--- config.mk ---
export PLATFORM = ihp-sg13g2
export DESIGN_NAME = axis_write_addr
export DESIGN_NICKNAME = d
export VERILOG_FILES = /design/src/rtl/axis_write_addr.sv
export SDC_FILE = /design/constraint.sdc
export NUM_CORES = 1
export LEC_CHECK = 0
export BUFFER_PORTS_ARGS = -buffer_cell sg13g2_buf_2
export CORE_ASPECT_RATIO = 0.8
export CORE_MARGIN = 22
export CORE_UTILIZATION = 40
export DETAILED_ROUTE_END_ITERATION = 8
export PLACE_DENSITY = 0.58
export SYNTH_ARGS = -nofsm -noshare
export SYNTH_HDL_FRONTEND = slang
export SYNTH_SLANG_ARGS = --single-unit
--- constraint.sdc ---
create_clock -name clk -period 1.8 [get_ports clk]
set_input_delay 0.18 -clock clk [delete_from_list [all_inputs] [get_ports clk]]
set_output_delay 0.18 -clock clk [all_outputs]
set_load 0.02 [all_outputs]
--- src/rtl/axis_write_addr.sv ---
// AXI write-address generator for a stream-to-memory writer.
// Takes a start byte address and a length in stream words. Splits the
// transfer into maximum-size AW bursts, tracks outstanding write responses,
// and pulses done when every burst has been acknowledged. Any non-OKAY
// response sets a sticky error flag.
module axis_write_addr #(
   parameter int CONFIG_AWIDTH  = 32,
   parameter int CONFIG_DWIDTH  = 32,
   parameter int AXI_ADDR_WIDTH = 32,
   parameter int AXI_LEN_WIDTH  = 8,
   parameter int CONVERT_SHIFT  = 1,
   parameter int BYTE_SHIFT     = 3
) (
   input  logic                      clk,
   input  logic                      rst,
   input  logic [CONFIG_AWIDTH-1:0]  cfg_address,
   input  logic [CONFIG_DWIDTH-1:0]  cfg_length,
   input  logic                      cfg_valid,
   output logic                      cfg_ready,
   output logic [AXI_ADDR_WIDTH-1:0] axi_awaddr,
   output logic [AXI_LEN_WIDTH-1:0]  axi_awlen,
   output logic                      axi_awvalid,
   input  logic                      axi_awready,
   input  logic [1:0]                axi_bresp,
   input  logic                      axi_bvalid,
   output logic                      axi_bready,
   output logic                      done,
   output logic                      error
);

   // Outstanding bursts can never exceed total beats / minimum full burst.
   localparam int OUT_W   = CONFIG_DWIDTH - AXI_LEN_WIDTH - CONVERT_SHIFT + 1;
   // A burst length needs one extra bit to hold 2^AXI_LEN_WIDTH.
   localparam int BURST_W = AXI_LEN_WIDTH + 1;
   localparam logic [CONFIG_DWIDTH-1:0] MAX_BURST = CONFIG_DWIDTH'(1) << AXI_LEN_WIDTH;

   typedef enum logic [4:0] {
      S_IDLE   = 5'b00001,
      S_CONFIG = 5'b00010,
      S_ADDR   = 5'b00100,
      S_WAIT   = 5'b01000,
      S_DONE   = 5'b10000
   } state_t;

   state_t                    state_reg;
   logic [AXI_ADDR_WIDTH-1:0] addr_reg;
   logic [CONFIG_DWIDTH-1:0]  beats_rem_reg;
   logic [BURST_W-1:0]        burst_reg;
   logic [BURST_W-1:0]        burst_next;
   logic [BURST_W-1:0]        awlen_next;
   logic [OUT_W-1:0]          outstanding_reg;
   logic                      error_reg;
   logic                      awvalid_reg;
   logic [AXI_ADDR_WIDTH-1:0] awaddr_reg;
   logic [AXI_LEN_WIDTH-1:0]  awlen_reg;
   logic                      done_reg;
   logic                      cfg_hs;
   logic                      aw_hs;
   logic                      b_hs;

   assign cfg_ready   = (state_reg == S_IDLE);
   assign axi_bready  = (state_reg != S_IDLE);
   assign axi_awvalid = awvalid_reg;
   assign axi_awaddr  = awaddr_reg;
   assign axi_awlen   = awlen_reg;
   assign done        = done_reg;
   assign error       = error_reg;

   assign cfg_hs = cfg_valid & cfg_ready;
   assign aw_hs  = awvalid_reg & axi_awready;
   // A response with nothing outstanding is stale and is neither accepted nor counted.
   assign b_hs   = axi_bvalid & axi_bready & (outstanding_reg != '0);

   // Next burst size: whatever remains, capped at the largest AXI burst.
   always_comb begin
      burst_next = beats_rem_reg[BURST_W-1:0];
      if (beats_rem_reg > MAX_BURST)
         burst_next = MAX_BURST[BURST_W-1:0];
      awlen_next = burst_next - BURST_W'(1);
   end

   // Control FSM with registered AW channel and done pulse.
   always_ff @(posedge clk) begin
      if (rst) begin
         state_reg   <= S_IDLE;
         awvalid_reg <= 1'b0;
         awaddr_reg  <= '0;
         awlen_reg   <= '0;
         burst_reg   <= '0;
         done_reg    <= 1'b0;
      end else begin
         done_reg <= 1'b0;
         case (state_reg)
            S_IDLE: begin
               if (cfg_hs)
                  state_reg <= S_CONFIG;
            end
            S_CONFIG: begin
               burst_reg <= burst_next;
               if (beats_rem_reg == '0) begin
                  state_reg <= S_WAIT;
               end else begin
                  state_reg   <= S_ADDR;
                  awvalid_reg <= 1'b1;
                  awaddr_reg  <= addr_reg;
                  awlen_reg   <= awlen_next[AXI_LEN_WIDTH-1:0];
               end
            end
            S_ADDR: begin
               if (axi_awready) begin
                  awvalid_reg <= 1'b0;
                  state_reg   <= S_CONFIG;
               end
            end
            S_WAIT: begin
               // The last response arriving this cycle also completes the transfer.
               if ((outstanding_reg == '0) ||
                   ((outstanding_reg == OUT_W'(1)) && b_hs)) begin
                  state_reg <= S_DONE;
                  done_reg  <= 1'b1;
               end
            end
            S_DONE: begin
               state_reg <= S_IDLE;
            end
            default: begin
               state_reg   <= S_IDLE;
               awvalid_reg <= 1'b0;
            end
         endcase
      end
   end

   // Address/beat counters, outstanding-response counter and sticky error.
   always_ff @(posedge clk) begin
      if (rst) begin
         addr_reg        <= '0;
         beats_rem_reg   <= '0;
         outstanding_reg <= '0;
         error_reg       <= 1'b0;
      end else begin
         if (cfg_hs) begin
            addr_reg      <= AXI_ADDR_WIDTH'(cfg_address);
            beats_rem_reg <= cfg_length >> CONVERT_SHIFT;
            error_reg     <= 1'b0;
         end else if (aw_hs) begin
            beats_rem_reg <= beats_rem_reg - CONFIG_DWIDTH'(burst_reg);
            addr_reg      <= addr_reg + (AXI_ADDR_WIDTH'(burst_reg) << BYTE_SHIFT);
         end
         if (b_hs && (axi_bresp != 2'b00))
            error_reg <= 1'b1;
         case ({aw_hs, b_hs})
            2'b10:   outstanding_reg <= outstanding_reg + OUT_W'(1);
            2'b01:   outstanding_reg <= outstanding_reg - OUT_W'(1);
            default: outstanding_reg <= outstanding_reg;
         endcase
      end
   end

endmodule

Yosys cells after proc, flatten, opt, wreduce, memory -nomap -nowiden

Index checks and enable logic that the tools add are counted.

Add/sub/neg operators: 5
Order comparisons: 1
Eq/ne operators: 13
Muxes and demuxes: 17
Bitwise gates (word level): 7
Reductions and logical operators: 16

Operators by type and width:

| operator              | count |
|---|---|
| $mux 32               | 2 |
| $mux 31               | 2 |
| $pmux 24 s2           | 1 |
| $add 32x12->32        | 1 |
| $gt 32x9->1 const B   | 1 |
| $logic_not 32->1      | 1 |
| $sub 32x9->32         | 1 |
| $add 24x1->24 const B | 1 |
| $eq 24x1->1 const B   | 1 |
| $logic_not 24->1      | 1 |
| $reduce_bool 24->1    | 1 |
| $sub 24x1->24 const B | 1 |
| $pmux 5 s4            | 1 |
| $mux 5                | 3 |
| $mux 9                | 1 |
| $reduce_bool 2->1     | 4 |
| $sub 8x1->8 const B   | 1 |
| $ne 2x2->1 const B    | 3 |
| $reduce_and 3->1      | 2 |
| $eq 5x1->1 const B    | 1 |
| $eq 5x2->1 const B    | 1 |
| $eq 5x3->1 const B    | 1 |
| $eq 5x4->1 const B    | 1 |
| $eq 5x5->1 const B    | 1 |
| other kinds (14)      | 25 |

Register bits: 145
Input bits: 71
Output and inout port bits: 45

Logic depth before layout (Yosys ltp)

Gate-level depths: netlist of the first run.

Word-level depth: 7
Gate-level depth with buffers: 14
Mapped depth without buffers: 10

Least setup slack after synthesis of the first run

No wires, ideal clock.

Kind: reg2reg
Start point: register beats_rem_reg[0]
End point: register beats_rem_reg[23]
Setup time: 124 ps
Arrival time: 1729 ps
Data required time: 1676 ps
Path slack: -53 ps
Stages on the path, launching flop included: 14
Clock period less this slack: 1853 ps
Path through: dfrbpq_1 buf_16 nand2b_2 a221oi_1 a21oi_2 a21o_1 buf_4 a221oi_1 buf_4 o21ai_1 buf_4 or4_1 xnor2_1 a21oi_1

Longest elaborated chain between the ends: 3

RTL lines:

| item                   | line | source |
|---|---|---|
| start, declared        | 47   | `logic [CONFIG_DWIDTH-1:0] beats_rem_reg;` |
| start signal, assigned | 144  | `beats_rem_reg <= cfg_length >> CONVERT_SHIFT;` |
| start signal, assigned | 147  | `beats_rem_reg <= beats_rem_reg - CONFIG_DWIDTH'(burst_reg);` |
| $sub 32x9->32          | 147  |  |
| $mux 31                | 146  | `end else if (aw_hs) begin` |
| $mux 31                | 142  | `if (cfg_hs) begin` |

Every way passes these cells. The select of a mux whose other input is x is not followed.
A chain may end at the register's enable or synchronous reset.

Final worst setup path of the first run

Start point: register beats_rem_reg[0]
End point: register beats_rem_reg[25]

Same word-level chain as after synthesis.

==> results.md, run 1 <==
* Outcome: finished with violations
* Violated checks: max-fanout violations, negative setup slack
* # Taps at 0
* Die Span Y at 220.3 um
* Most frequent cells in the layout: tiehi (145), dfrbpq_1 (138), nor2_1 (135), buf_1 (134), buf_2 (132)
* Flop pwr share at 44.6%
* Vias in the first global route at 8095
* Mapped cell area at 15540 sq um
* First-pass GRT wire length at 49900 um
* Critical-path maximum fanout at 4
* Initial Utilization at 40.64%
* Clk Tree Root Cell: buf_8
* Hold Slack at 0.01880 ns
* Metal2 wire length at 16720 um
* Critical Path RT at 2.04 ns
* Max-fanout violation count at 1
* Hold Crit Depth at 3
* Reg area at 7116 sq um
* Synthesized instance count at 1022
* Die Width at 264.3 um
* Maximum achievable frequency at 549.2 MHz
* Fin cells at 1458
* Initial antenna violation count at 0
* Ports at 116
* Total Routing Usage GR at 7.234%
* Largest net degree at the start of global routing at 17
* Num CTS Buffers at 49
* RSZ-0062 raised after global routing: true
* DR pass1 iterations at 4
* CTS Buffer Depth at 3
* Most common cell after layout, fill and taps aside: tiehi
* Power Density at 607.8 nW/um^2
* Metal3 wire len at 14730 um
* Total power at 12440 uW
* Initial DRC count at 275
* Area growth, synth to finish at 31.78%
* Hold Startpoint: cfg_address[23]
* Setup Skew at 0.005436 ns
* Synth cell types at 37
* WP data arrival at 2.06 ns
* CTS tree: built
* Routability congestion estimate at 0.5186
* DP HPWL at 24510 um
* Syn. warnings at 1
* Final design instance area without fill at 20470 sq um
* Clk pwr share at 30.8%
* Hold/Removal Path Class: input pin to register
* DRC at 0
* Slew Limit Headroom at 89.27%
* Worst Setup SP: beats_rem_reg[0]
* Fill cells at 2209
* Final worst slack at -0.02085 ns
* Diodes inserted at 0
* Post-DRT Antenna Nets at 0
* WL/cell at 21.79 um
* Layout cell share with drive strength beyond 1 at 16.80%
* Placed cells at 1327
* Clock slew at reported path FFs at 0.03 ns
* Die area at 58230 sq um
* Skew-Pair Late Insertion Delay at 0.37 ns
* Internal power at 9206 uW
* DRT Wirelength at 31770 um
* Max Cap Viol at 0
* FF-to-FF Start: beats_rem_reg[0]
* Switch share at 26.01%
* Syn_area_per_cell at 15.20 sq um
* Core ar. at 38230 sq um
* Buffers on Ports at 114
* Via/cell ratio at 5.271
* Nature of the critical path endpoint: register
* Sw Pwr at 3237 uW
* Post-Place Worst Slack at -0.04666 ns
* Metal4 WL post-DR at 322 um
* Flops & latches, synth at 145
* Period Utilization, post-route at 101.2%
* Crit start category: register
* Gr ovfl total at 0
* Seq/Total Area, Yosys at 45.72%
* Logic pwr share at 24.5%
* Rows at 46
* Final Hold Violating Endpoints at 0
* Final setup violating endpoints at 3
* VDD IR max at 23890 uV
* Final #Nets at 1516
* Least-Margin Pin Slew at 0.2691 ns
* R2R cell count at 13
* Max-slew violations at 0
* Via count of the routed design at 7685
* Multi-input logic area at 7530 sq um
* H-tree depth at 5
* Area post-placement at 17880 sq um
* Min Tclk post-route at 1.821 ns
* Clk sinks at 145
* CP Class: register to register
* Lkg Pwr at 1.221 uW
## Yosys cell counts
| master | number | area share, % |
|---|---|---|
| nand2b_2 | 1 | 0.093 |
| and2_1 | 21 | 1.2 |
| or2_1 | 8 | 0.47 |
| nand2b_1 | 12 | 0.70 |
| inv_1 | 25 | 0.88 |
| nand3_1 | 23 | 1.3 |
| and4_1 | 5 | 0.47 |
| o21ai_1 | 70 | 4.1 |
| nor2b_1 | 16 | 0.93 |
| buf_2 | 6 | 0.35 |
| a21oi_1 | 109 | 6.4 |
| buf_1 | 66 | 3.1 |
| dfrbpq_1 | 145 | 46 |
| nand3b_1 | 7 | 0.57 |
| buf_4 | 4 | 0.37 |
| nor4_1 | 6 | 0.42 |
| xor2_1 | 28 | 2.6 |
| a22oi_1 | 11 | 0.77 |
| and3_1 | 9 | 0.74 |
| a221oi_1 | 7 | 0.65 |
| buf_8 | 7 | 1.1 |
| buf_16 | 2 | 0.58 |
| nor3_1 | 52 | 3.0 |
| nor2_2 | 3 | 0.21 |
| a21oi_2 | 3 | 0.28 |
| nand2_2 | 2 | 0.14 |
| a21o_1 | 3 | 0.25 |
| nand4_1 | 6 | 0.42 |
| nor2_1 | 138 | 6.4 |
| nor4_2 | 6 | 0.84 |
| xnor2_1 | 66 | 6.2 |
| tiehi | 1 | 0.047 |
| mux2_1 | 7 | 0.82 |
| or4_1 | 9 | 0.84 |
| nand2_1 | 126 | 5.9 |
| or3_1 | 6 | 0.49 |
| nor3_2 | 6 | 0.63 |
## metrics by stage
step / util (%) / TNS, ns
4_1_cts: 52.35 / -0.07198
3_3_place_gp: 46.77 / -0.08956
2_1_floorplan: - / -0.1872
3_5_place_dp: 46.77 / -0.8193
5_1_grt: 53.56 / -1.956
6_report: 53.56 / -0.02941
## per-layer routing
| metal | global-route usage (%) | share of wire (%) |
|---|---|---|
| Metal5 | 0 | 0 |
| Metal3 | 12.41 | 46 |
| Metal2 | 16.97 | 53 |
| Metal4 | 0.01504 | 1.0 |
## path summary, 6_finish.rpt
kind                       endpoint  slack (ns)
setup / recovery  beats_rem_reg[25]       -0.02
setup reg to reg  beats_rem_reg[25]       -0.02
hold reg to reg       axi_awaddr[1]        0.29
hold / removal         addr_reg[23]        0.02
## layout make-up
cell class                      count  share of cell area, %
Clock buffer                       49                  7.347
Clock inverter                     15                 0.3988
Inverter                           25                 0.6647
Multi-Input combinational cell    766                  36.78
Sequential cell                   145                  34.76
Tie cell                          145                  5.140
Timing Repair Buffer              313                  14.91
## critical path, stage by stage, from the launching register on
cell,delay (ns)
dfrbpq_2,0.18
nand2b_2,0.10
a221oi_1,0.15
buf_2,0.14
o21ai_1,0.07
a21o_1,0.17
a221oi_1,0.23
o21ai_1,0.11
buf_4,0.11
buf_8,0.08
buf_1,0.07
nor3_2,0.09
xnor2_1,0.11
a21oi_1,0.08
## power groups by stage
stage	registers, uW	clock network (uW)	logic (uW)
6_report	5550	3840	3060
5_1_grt	5610	4040	3420
4_1_cts	5560	3880	2940
3_5_place_dp	5590	0	2870
3_3_place_gp	5590	0	2840
2_1_floorplan	5500	0	2130
## logic make-up after synthesis
| family | share of synthesized area (%) |
|---|---|
| buffers and inverters | 6.330 |
| xor gates and xnor gates | 8.782 |
| other | 0.04671 |
| AOI/OAI and AO/OA | 12.40 |
| and+or+nand+nor | 25.90 |
| DFF | 45.72 |
| muxes | 0.8175 |
## what timing repair did
action | in CTS | in global routing
pin swaps | 10 | 34
gates cloned | 0 | 0
setup endpoints to repair | 45 | 83
resized for setup | 13 | 34
hold buffers | 26 | 3
hold endpoints to repair | 26 | 3
setup buffers | 9 | 30
Note: power is estimated with default switching activity, not from simulation.
==> run 2: changes to the inputs <==
--- a/config.mk
+++ b/config.mk
@@ -7,7 +7,7 @@
 export LEC_CHECK = 0
 export BUFFER_PORTS_ARGS = -buffer_cell sg13g2_buf_2
 export CORE_ASPECT_RATIO = 0.8
-export CORE_MARGIN = 22
+export CORE_MARGIN = 25
 export CORE_UTILIZATION = 40
 export DETAILED_ROUTE_END_ITERATION = 8
 export PLACE_DENSITY = 0.58
==> run 2 against run 1 <==
  * The flow still finishes with violations (max-fanout violations, negative setup slack)
  * First-iteration DRC count is 15% higher
  * Cell area is 0.25% lower
  * Clock-buffer cell count stayed put
  * Via count is 0.90% lower
  * Sequential power hardly changed
  * Cell count is 0.96% lower
  * Critical path type unchanged
  * Highest routed layer unchanged
==> results.md, run 2 (synthesized netlist as in run 1, its figures left out) <==
* Hold Slack at 0.01756 ns (-0.001246 ns)
* Clk Tree Root Cell: buf_8
* WL/cell at 22.48 um (+3.2%)
* R2R Setup Slk at -0.11 ns (-0.09 ns)
* Gr ovfl total at 0 (unchanged)
* DRT Wirelength at 32470 um (+2.2%)
* Min Tclk post-route at 1.913 ns (+0.09242 ns)
* Total Routing Usage GR at 7.069% (-0.16 points)
* Critical Path RT at 2.05 ns (about the same)
* Switch share at 26.12% (+0.11 points)
* Most frequent cells in the layout: tiehi (145), dfrbpq_1 (141), nor2_1 (134), buf_2 (133), nand2_1 (125)
* DR pass1 iterations at 4 (unchanged)
* Area post-placement at 17990 sq um (+0.64%)
* CTS Buffer Depth at 3 (unchanged)
* Core ar. at 38230 sq um (unchanged)
* CP peak stage delay at 0.21 ns (-0.02 ns)
* DP HPWL at 25370 um (+3.5%)
* CP bufs+invs at 3 (-1)
* FF-to-FF Start: beats_rem_reg[0]
* WP data arrival at 2.16 ns (+0.10 ns)
* Sw Pwr at 3256 uW (+0.58%)
* Period Utilization, post-route at 106.3% (+5.1 points)
* Violated checks: max-fanout violations, negative setup slack
* First-pass GRT wire length at 51170 um (+2.6%)
* R2R cell count at 12 (-1)
* Vias in the first global route at 8144 (+0.61%)
* Final setup violating endpoints at 20 (+17)
* Min-Delay Endpoint: addr_reg[31]
* Final design instance area without fill at 20420 sq um (-0.25%)
* RSZ-0062 raised after global routing: true
* Crit-path most repeated cell: buf_2
* Max-fanout violation count at 1 (unchanged)
* Crit start category: register
* Die Span Y at 226.3 um (+2.7%)
* R2r endpoint: beats_rem_reg[25]
* Skew-Pair Late Insertion Delay at 0.37 ns (about the same)
* Largest net degree at the start of global routing at 17 (unchanged)
* CP max-delay cell: a221oi_1
* Hold Crit Depth at 3 (unchanged)
* Layout cell share with drive strength beyond 1 at 16.97% (+0.16 points)
* Placed cells at 1331 (+0.30%)
* Outcome: finished with violations
* DRC at 0 (unchanged)
* Die Width at 270.3 um (+2.3%)
* Buffers on Ports at 114 (unchanged)
* Total power at 12470 uW (+0.17%)
* Maximum achievable frequency at 522.7 MHz (-4.8%)
* Initial Utilization at 40.64% (unchanged)
* Via count of the routed design at 7616 (-0.90%)
* Internal power at 9209 uW (about the same)
* Hold Startpoint: cfg_address[31]
* Final #Nets at 1502 (-0.92%)
* Flop pwr share at 44.7% (about the same)
* Hold/Removal Path Class: input pin to register
* CP Class: register to register
* Area growth, synth to finish at 31.45%
* Cell family with most CP delay: compound AO/OA/AOI/OAI gates
* Initial antenna violation count at 0 (unchanged)
* Nature of the critical path endpoint: register
* Power Density at 610.4 nW/um^2 (+0.42%)
* Logic pwr share at 24.3% (-0.2 points)
* Most common cell after layout, fill and taps aside: tiehi
* Final Hold Violating Endpoints at 0 (unchanged)
* Lkg Pwr at 1.222 uW (about the same)
* Clk sinks at 145 (unchanged)
* Post-Place Worst Slack at -0.09637 ns (-0.04970 ns)
* Ports at 116 (unchanged)
* Slew Limit Headroom at 87.97% (-1.3 points)
* Die area at 61170 sq um (+5.1%)
* Setup Skew at 0.01048 ns (+0.005042 ns)
* Rows at 46 (unchanged)
* Fin cells at 1444 (-0.96%)
* Routability congestion estimate at 0.5291 (+2.0%)
* Max-slew violations at 0 (unchanged)
* Least-Margin Pin Slew at 0.3017 ns (+0.03261 ns)
* VDD IR max at 16470 uV (-31%)
* Num CTS Buffers at 49 (unchanged)
* Clk pwr share at 31.0% (+0.2 points)
* H-tree depth at 5 (unchanged)
* CP Cell Sequence: nand2b_2 > a221oi_1 > buf_2 > o21ai_1 > a21o_2 > a221oi_1 > buf_2 > o21ai_1 > buf_2 > nor3_2 > xnor2_1 > a21oi_1
* CTS tree: built
* Via/cell ratio at 5.274 (about the same)
* # Taps at 0 (unchanged)
* Clock slew at reported path FFs at 0.02 ns (about the same)
* Critical-path maximum fanout at 6 (+2)
* Final worst slack at -0.1133 ns (-0.09242 ns)
* Diodes inserted at 0 (unchanged)
* Post-DRT Antenna Nets at 0 (unchanged)
* Initial DRC count at 315 (+15%)
* Max Cap Viol at 0 (unchanged)
-- run 2: cell types whose count changed in the layout (fill, tap and decap cells not counted), sizes merged --
cell	change
dlygate4sd3	+2
buf	-16
-- run 2: tightest hold or removal path: cells and delay by family --
kind                   cells  cell delay [ns]
buffers and inverters      1             0.06
AO/OA/AOI/OAI              2             0.11
-- run 2: through the flow --
step	TNS, ns	util (%)
after floorplan	-0.1872	-
after global placement	-0.7207	47.07
after detailed placement	-1.351	47.07
after CTS	-0.5537	52.69
after global routing	-4.681	53.43
final	-1.250	53.43
-- run 2: worst max-delay path by stage --
| stage | startpoint | endpoint | cells past startpoint |
|---|---|---|---|
| CTS | beats_rem_reg[1] | beats_rem_reg[17] | 13 |
| finish | beats_rem_reg[0] | beats_rem_reg[25] | 12 |
| floorplan | beats_rem_reg[0] | beats_rem_reg[23] | 13 |
| detailed placement | burst_reg[2] | beats_rem_reg[17] | 13 |
| global route | beats_rem_reg[0] | beats_rem_reg[22] | 13 |
| global placement | burst_reg[2] | beats_rem_reg[17] | 13 |
-- run 2: area by class of cell --
cell class | instances | area, sq um
multi-input cells | 766 | 7521
inverters | 25 | 139.7
clock inverters | 15 | 81.65
tie cells | 145 | 1052
clock buffers | 49 | 1504
repair buffers | 299 | 3014
flip-flops and latches | 145 | 7111
fillers | 2246 | 17800
-- run 2: repair_timing --
item / CTS / global route
hold endpoints to repair: 30 / 1
setup buffers: 6 / 12
hold buffers: 30 / 1
pin swaps: 10 / 19
gates resized for setup: 7 / 28
setup endpoints to repair: 46 / 85
-- run 2: per-layer routing --
metal | part of all wire (%) | wire, um | GRT usage (%)
Metal2 | 52 | 16810 | 16.30
Metal4 | 1.2 | 392 | 0.03522
Metal5 | 0 | 0 | 0
Metal3 | 47 | 15270 | 12.31
-- run 2: power groups by stage --
stage               combinational [uW]  clock (uW)  sequential, uW
CTS                               2990        3900            5570
global route                      3400        4070            5640
floorplan                         2130           0            5500
detailed placement                2920           0            5610
global placement                  2890           0            5600
finish                            3030        3860            5570
==> run 3: changes to the inputs <==
--- a/config.mk
+++ b/config.mk
@@ -5,7 +5,7 @@
 export SDC_FILE = /design/constraint.sdc
 export NUM_CORES = 1
 export LEC_CHECK = 0
-export BUFFER_PORTS_ARGS = -buffer_cell sg13g2_buf_2
+export BUFFER_PORTS_ARGS = -buffer_cell sg13g2_buf_4
 export CORE_ASPECT_RATIO = 0.8
 export CORE_MARGIN = 25
 export CORE_UTILIZATION = 40
==> run 3 against run 2 <==
  * The run still ends with max-fanout violations, negative setup slack unresolved
  * Cell area up 3.5%
  * Sequential cell count did not move
  * Cell count rose by 0.55%
  * Clock-buffer cell count unchanged
  * Critical path depth grew 2
  * Register-to-register slack improved by 0.05 ns
  * Hold slack better by 0.0090 ns
  * Sequential power about the same
  * Die area did not move
  * Maximum frequency increased by 2.6%
  * Via count rose by 0.54%
  * Clock skew decreased by 0.0068 ns
  * Largest cell class unchanged
==> results.md, run 3 (synthesized netlist as in run 1, its figures left out) <==
* Outcome: finished with violations
* Violated checks: max-fanout violations, negative setup slack
* Area post-placement at 18560 sq um (+3.1%)
* Num CTS Buffers at 49 (unchanged)
* Area growth, synth to finish at 36.05%
* Layout cell share with drive strength beyond 1 at 16.80% (-0.16 points)
* Total Routing Usage GR at 7.030% (-0.039 points)
* Vias in the first global route at 8001 (-1.8%)
* FF-to-FF Start: beats_rem_reg[1]
* WL/cell at 22.28 um (-0.91%)
* CP max-delay cell: dfrbpq_2
* Critical-path maximum fanout at 5 (-1)
* Die area at 61170 sq um (unchanged)
* Clock slew at reported path FFs at 0.02 ns (about the same)
* Routability congestion estimate at 0.5250 (-0.77%)
* Lkg Pwr at 1.200 uW (-1.8%)
* Fin cells at 1452 (+0.55%)
* Largest net degree at the start of global routing at 17 (unchanged)
* Critical Path RT at 2.04 ns (about the same)
* CTS Buffer Depth at 3 (unchanged)
* Most common cell after layout, fill and taps aside: tiehi
* Placed cells at 1326 (-0.38%)
* Final design instance area without fill at 21140 sq um (+3.5%)
* DRC at 0 (unchanged)
* Initial DRC count at 252 (-20%)
* DP HPWL at 24850 um (-2.1%)
* Total power at 12470 uW (about the same)
* VDD IR max at 20870 uV (+27%)
* Via/cell ratio at 5.273 (about the same)
* Hold Startpoint: cfg_address[31]
* R2R Setup Slk at -0.06 ns (+0.05 ns)
* Via count of the routed design at 7657 (+0.54%)
* Final setup violating endpoints at 13 (-35%)
* Period Utilization, post-route at 103.6% (-2.7 points)
* Worst Setup SP: beats_rem_reg[1]
* CP peak stage delay at 0.18 ns (-0.03 ns)
* # Taps at 0 (unchanged)
* Hold/Removal Path Class: input pin to register
* Die Width at 270.3 um (unchanged)
* Rows at 46 (unchanged)
* Most frequent cells in the layout: tiehi (145), dfrbpq_1 (137), nor2_1 (134), nand2_1 (125), buf_4 (121)
* Nature of the critical path endpoint: register
* WP data arrival at 2.10 ns (-0.06 ns)
* RSZ-0062 raised after global routing: true
* Initial Utilization at 40.64% (unchanged)
* Final worst slack at -0.06450 ns (+0.04878 ns)
* CP Cell Sequence: nand2b_2 > buf_1 > a221oi_1 > buf_2 > o21ai_1 > a21o_2 > a221oi_1 > buf_2 > o21ai_1 > buf_4 > buf_8 > nor3_2 > xnor2_1 > a21oi_1
* Final Hold Violating Endpoints at 0 (unchanged)
* Setup Skew at 0.003694 ns (-0.006784 ns)
* Max-fanout violation count at 1 (unchanged)
* Initial antenna violation count at 0 (unchanged)
* H-tree depth at 5 (unchanged)
* DR pass1 iterations at 4 (unchanged)
* First-pass GRT wire length at 50740 um (-0.84%)
* CP bufs+invs at 5 (+2)
* Min Tclk post-route at 1.864 ns (-0.04878 ns)
* Fill cells at 2157 (-4.0%)
* DRT Wirelength at 32350 um (-0.36%)
* Core ar. at 38230 sq um (unchanged)
* Maximum achievable frequency at 536.3 MHz (+2.6%)
* Gr ovfl total at 0 (unchanged)
* Cell family with most CP delay: compound AO/OA/AOI/OAI gates
* Crit start category: register
* Power Density at 590.1 nW/um^2 (-3.3%)
* CP Class: register to register
* Diodes inserted at 0 (unchanged)
* Buffers on Ports at 114 (unchanged)
* Max-slew violations at 0 (unchanged)
* Final #Nets at 1510 (+0.53%)
* Clk sinks at 145 (unchanged)
* Skew-Pair Late Insertion Delay at 0.37 ns (about the same)
* Least-Margin Pin Slew at 0.2687 ns (-0.03301 ns)
* CTS tree: built
* Slew Limit Headroom at 89.29% (+1.3 points)
* Max Cap Viol at 0 (unchanged)
* Die Span Y at 226.3 um (unchanged)
* Clk Tree Root Cell: buf_8
* Ports at 116 (unchanged)
* Post-DRT Antenna Nets at 0 (unchanged)
[run 3: worst register-to-register path, delay by kind of cell (launching register included)]
family | cells | stage delay, ns
compound gates | 6 | 0.70
xor+xnor | 1 | 0.12
buf+inv | 5 | 0.54
flops | 1 | 0.18
simple gates | 2 | 0.20
[run 3: worst paths after layout]
kind                                           to  cells past startpoint
worst max-delay path            beats_rem_reg[25]                     14
worst min-delay path                 addr_reg[31]                      3
worst max register to register  beats_rem_reg[25]                     14
worst min register to register      axi_awaddr[0]                      2
[run 3: per-layer routing]
metal   vias up  wire [um]  track usage, %
Metal2     3352      16920           16.33
Metal5        -          0               0
Metal3       65      15180           12.18
Metal1     4240          -               -
Metal4        0        255               0
[run 3: stage by stage]
step	utilization, %	hold slack [ns]	setup WS (ns)	TNS [ns]
final	55.30	0.02656	-0.06450	-0.4881
after global routing	55.30	0.006623	-0.2051	-5.546
after CTS	54.67	0.00005837	-0.04147	-0.1501
after detailed placement	48.55	0.2852	-0.04092	-0.2172
after global placement	48.55	0.2841	-0.03346	-0.1847
after floorplan	-	0.2732	-0.03838	-0.1872
[run 3: final cells by class]
cell class | instances | area [sq um] | share of cell area (%)
tie | 145 | 1052 | 4.979
clock inverter | 15 | 81.65 | 0.3863
sequential | 145 | 7118 | 33.67
clock buffer | 49 | 1504 | 7.116
multi-input combinational | 766 | 7521 | 35.58
inverter | 25 | 136.1 | 0.6438
timing repair buffer | 307 | 3725 | 17.62
[run 3: what timing repair did]
action / CTS / global route
pin swaps: 5 / 26
hold endpoints to repair: 38 / 2
setup endpoints to repair: 12 / 80
hold buffers: 38 / 2
setup buffers: 15 / 12
gates resized for setup: 5 / 29
[run 3: power by group]
group | internal [uW] | switching, uW
clock network | 2660 | 1180
logic | 1390 | 1680
registers | 5210 | 359
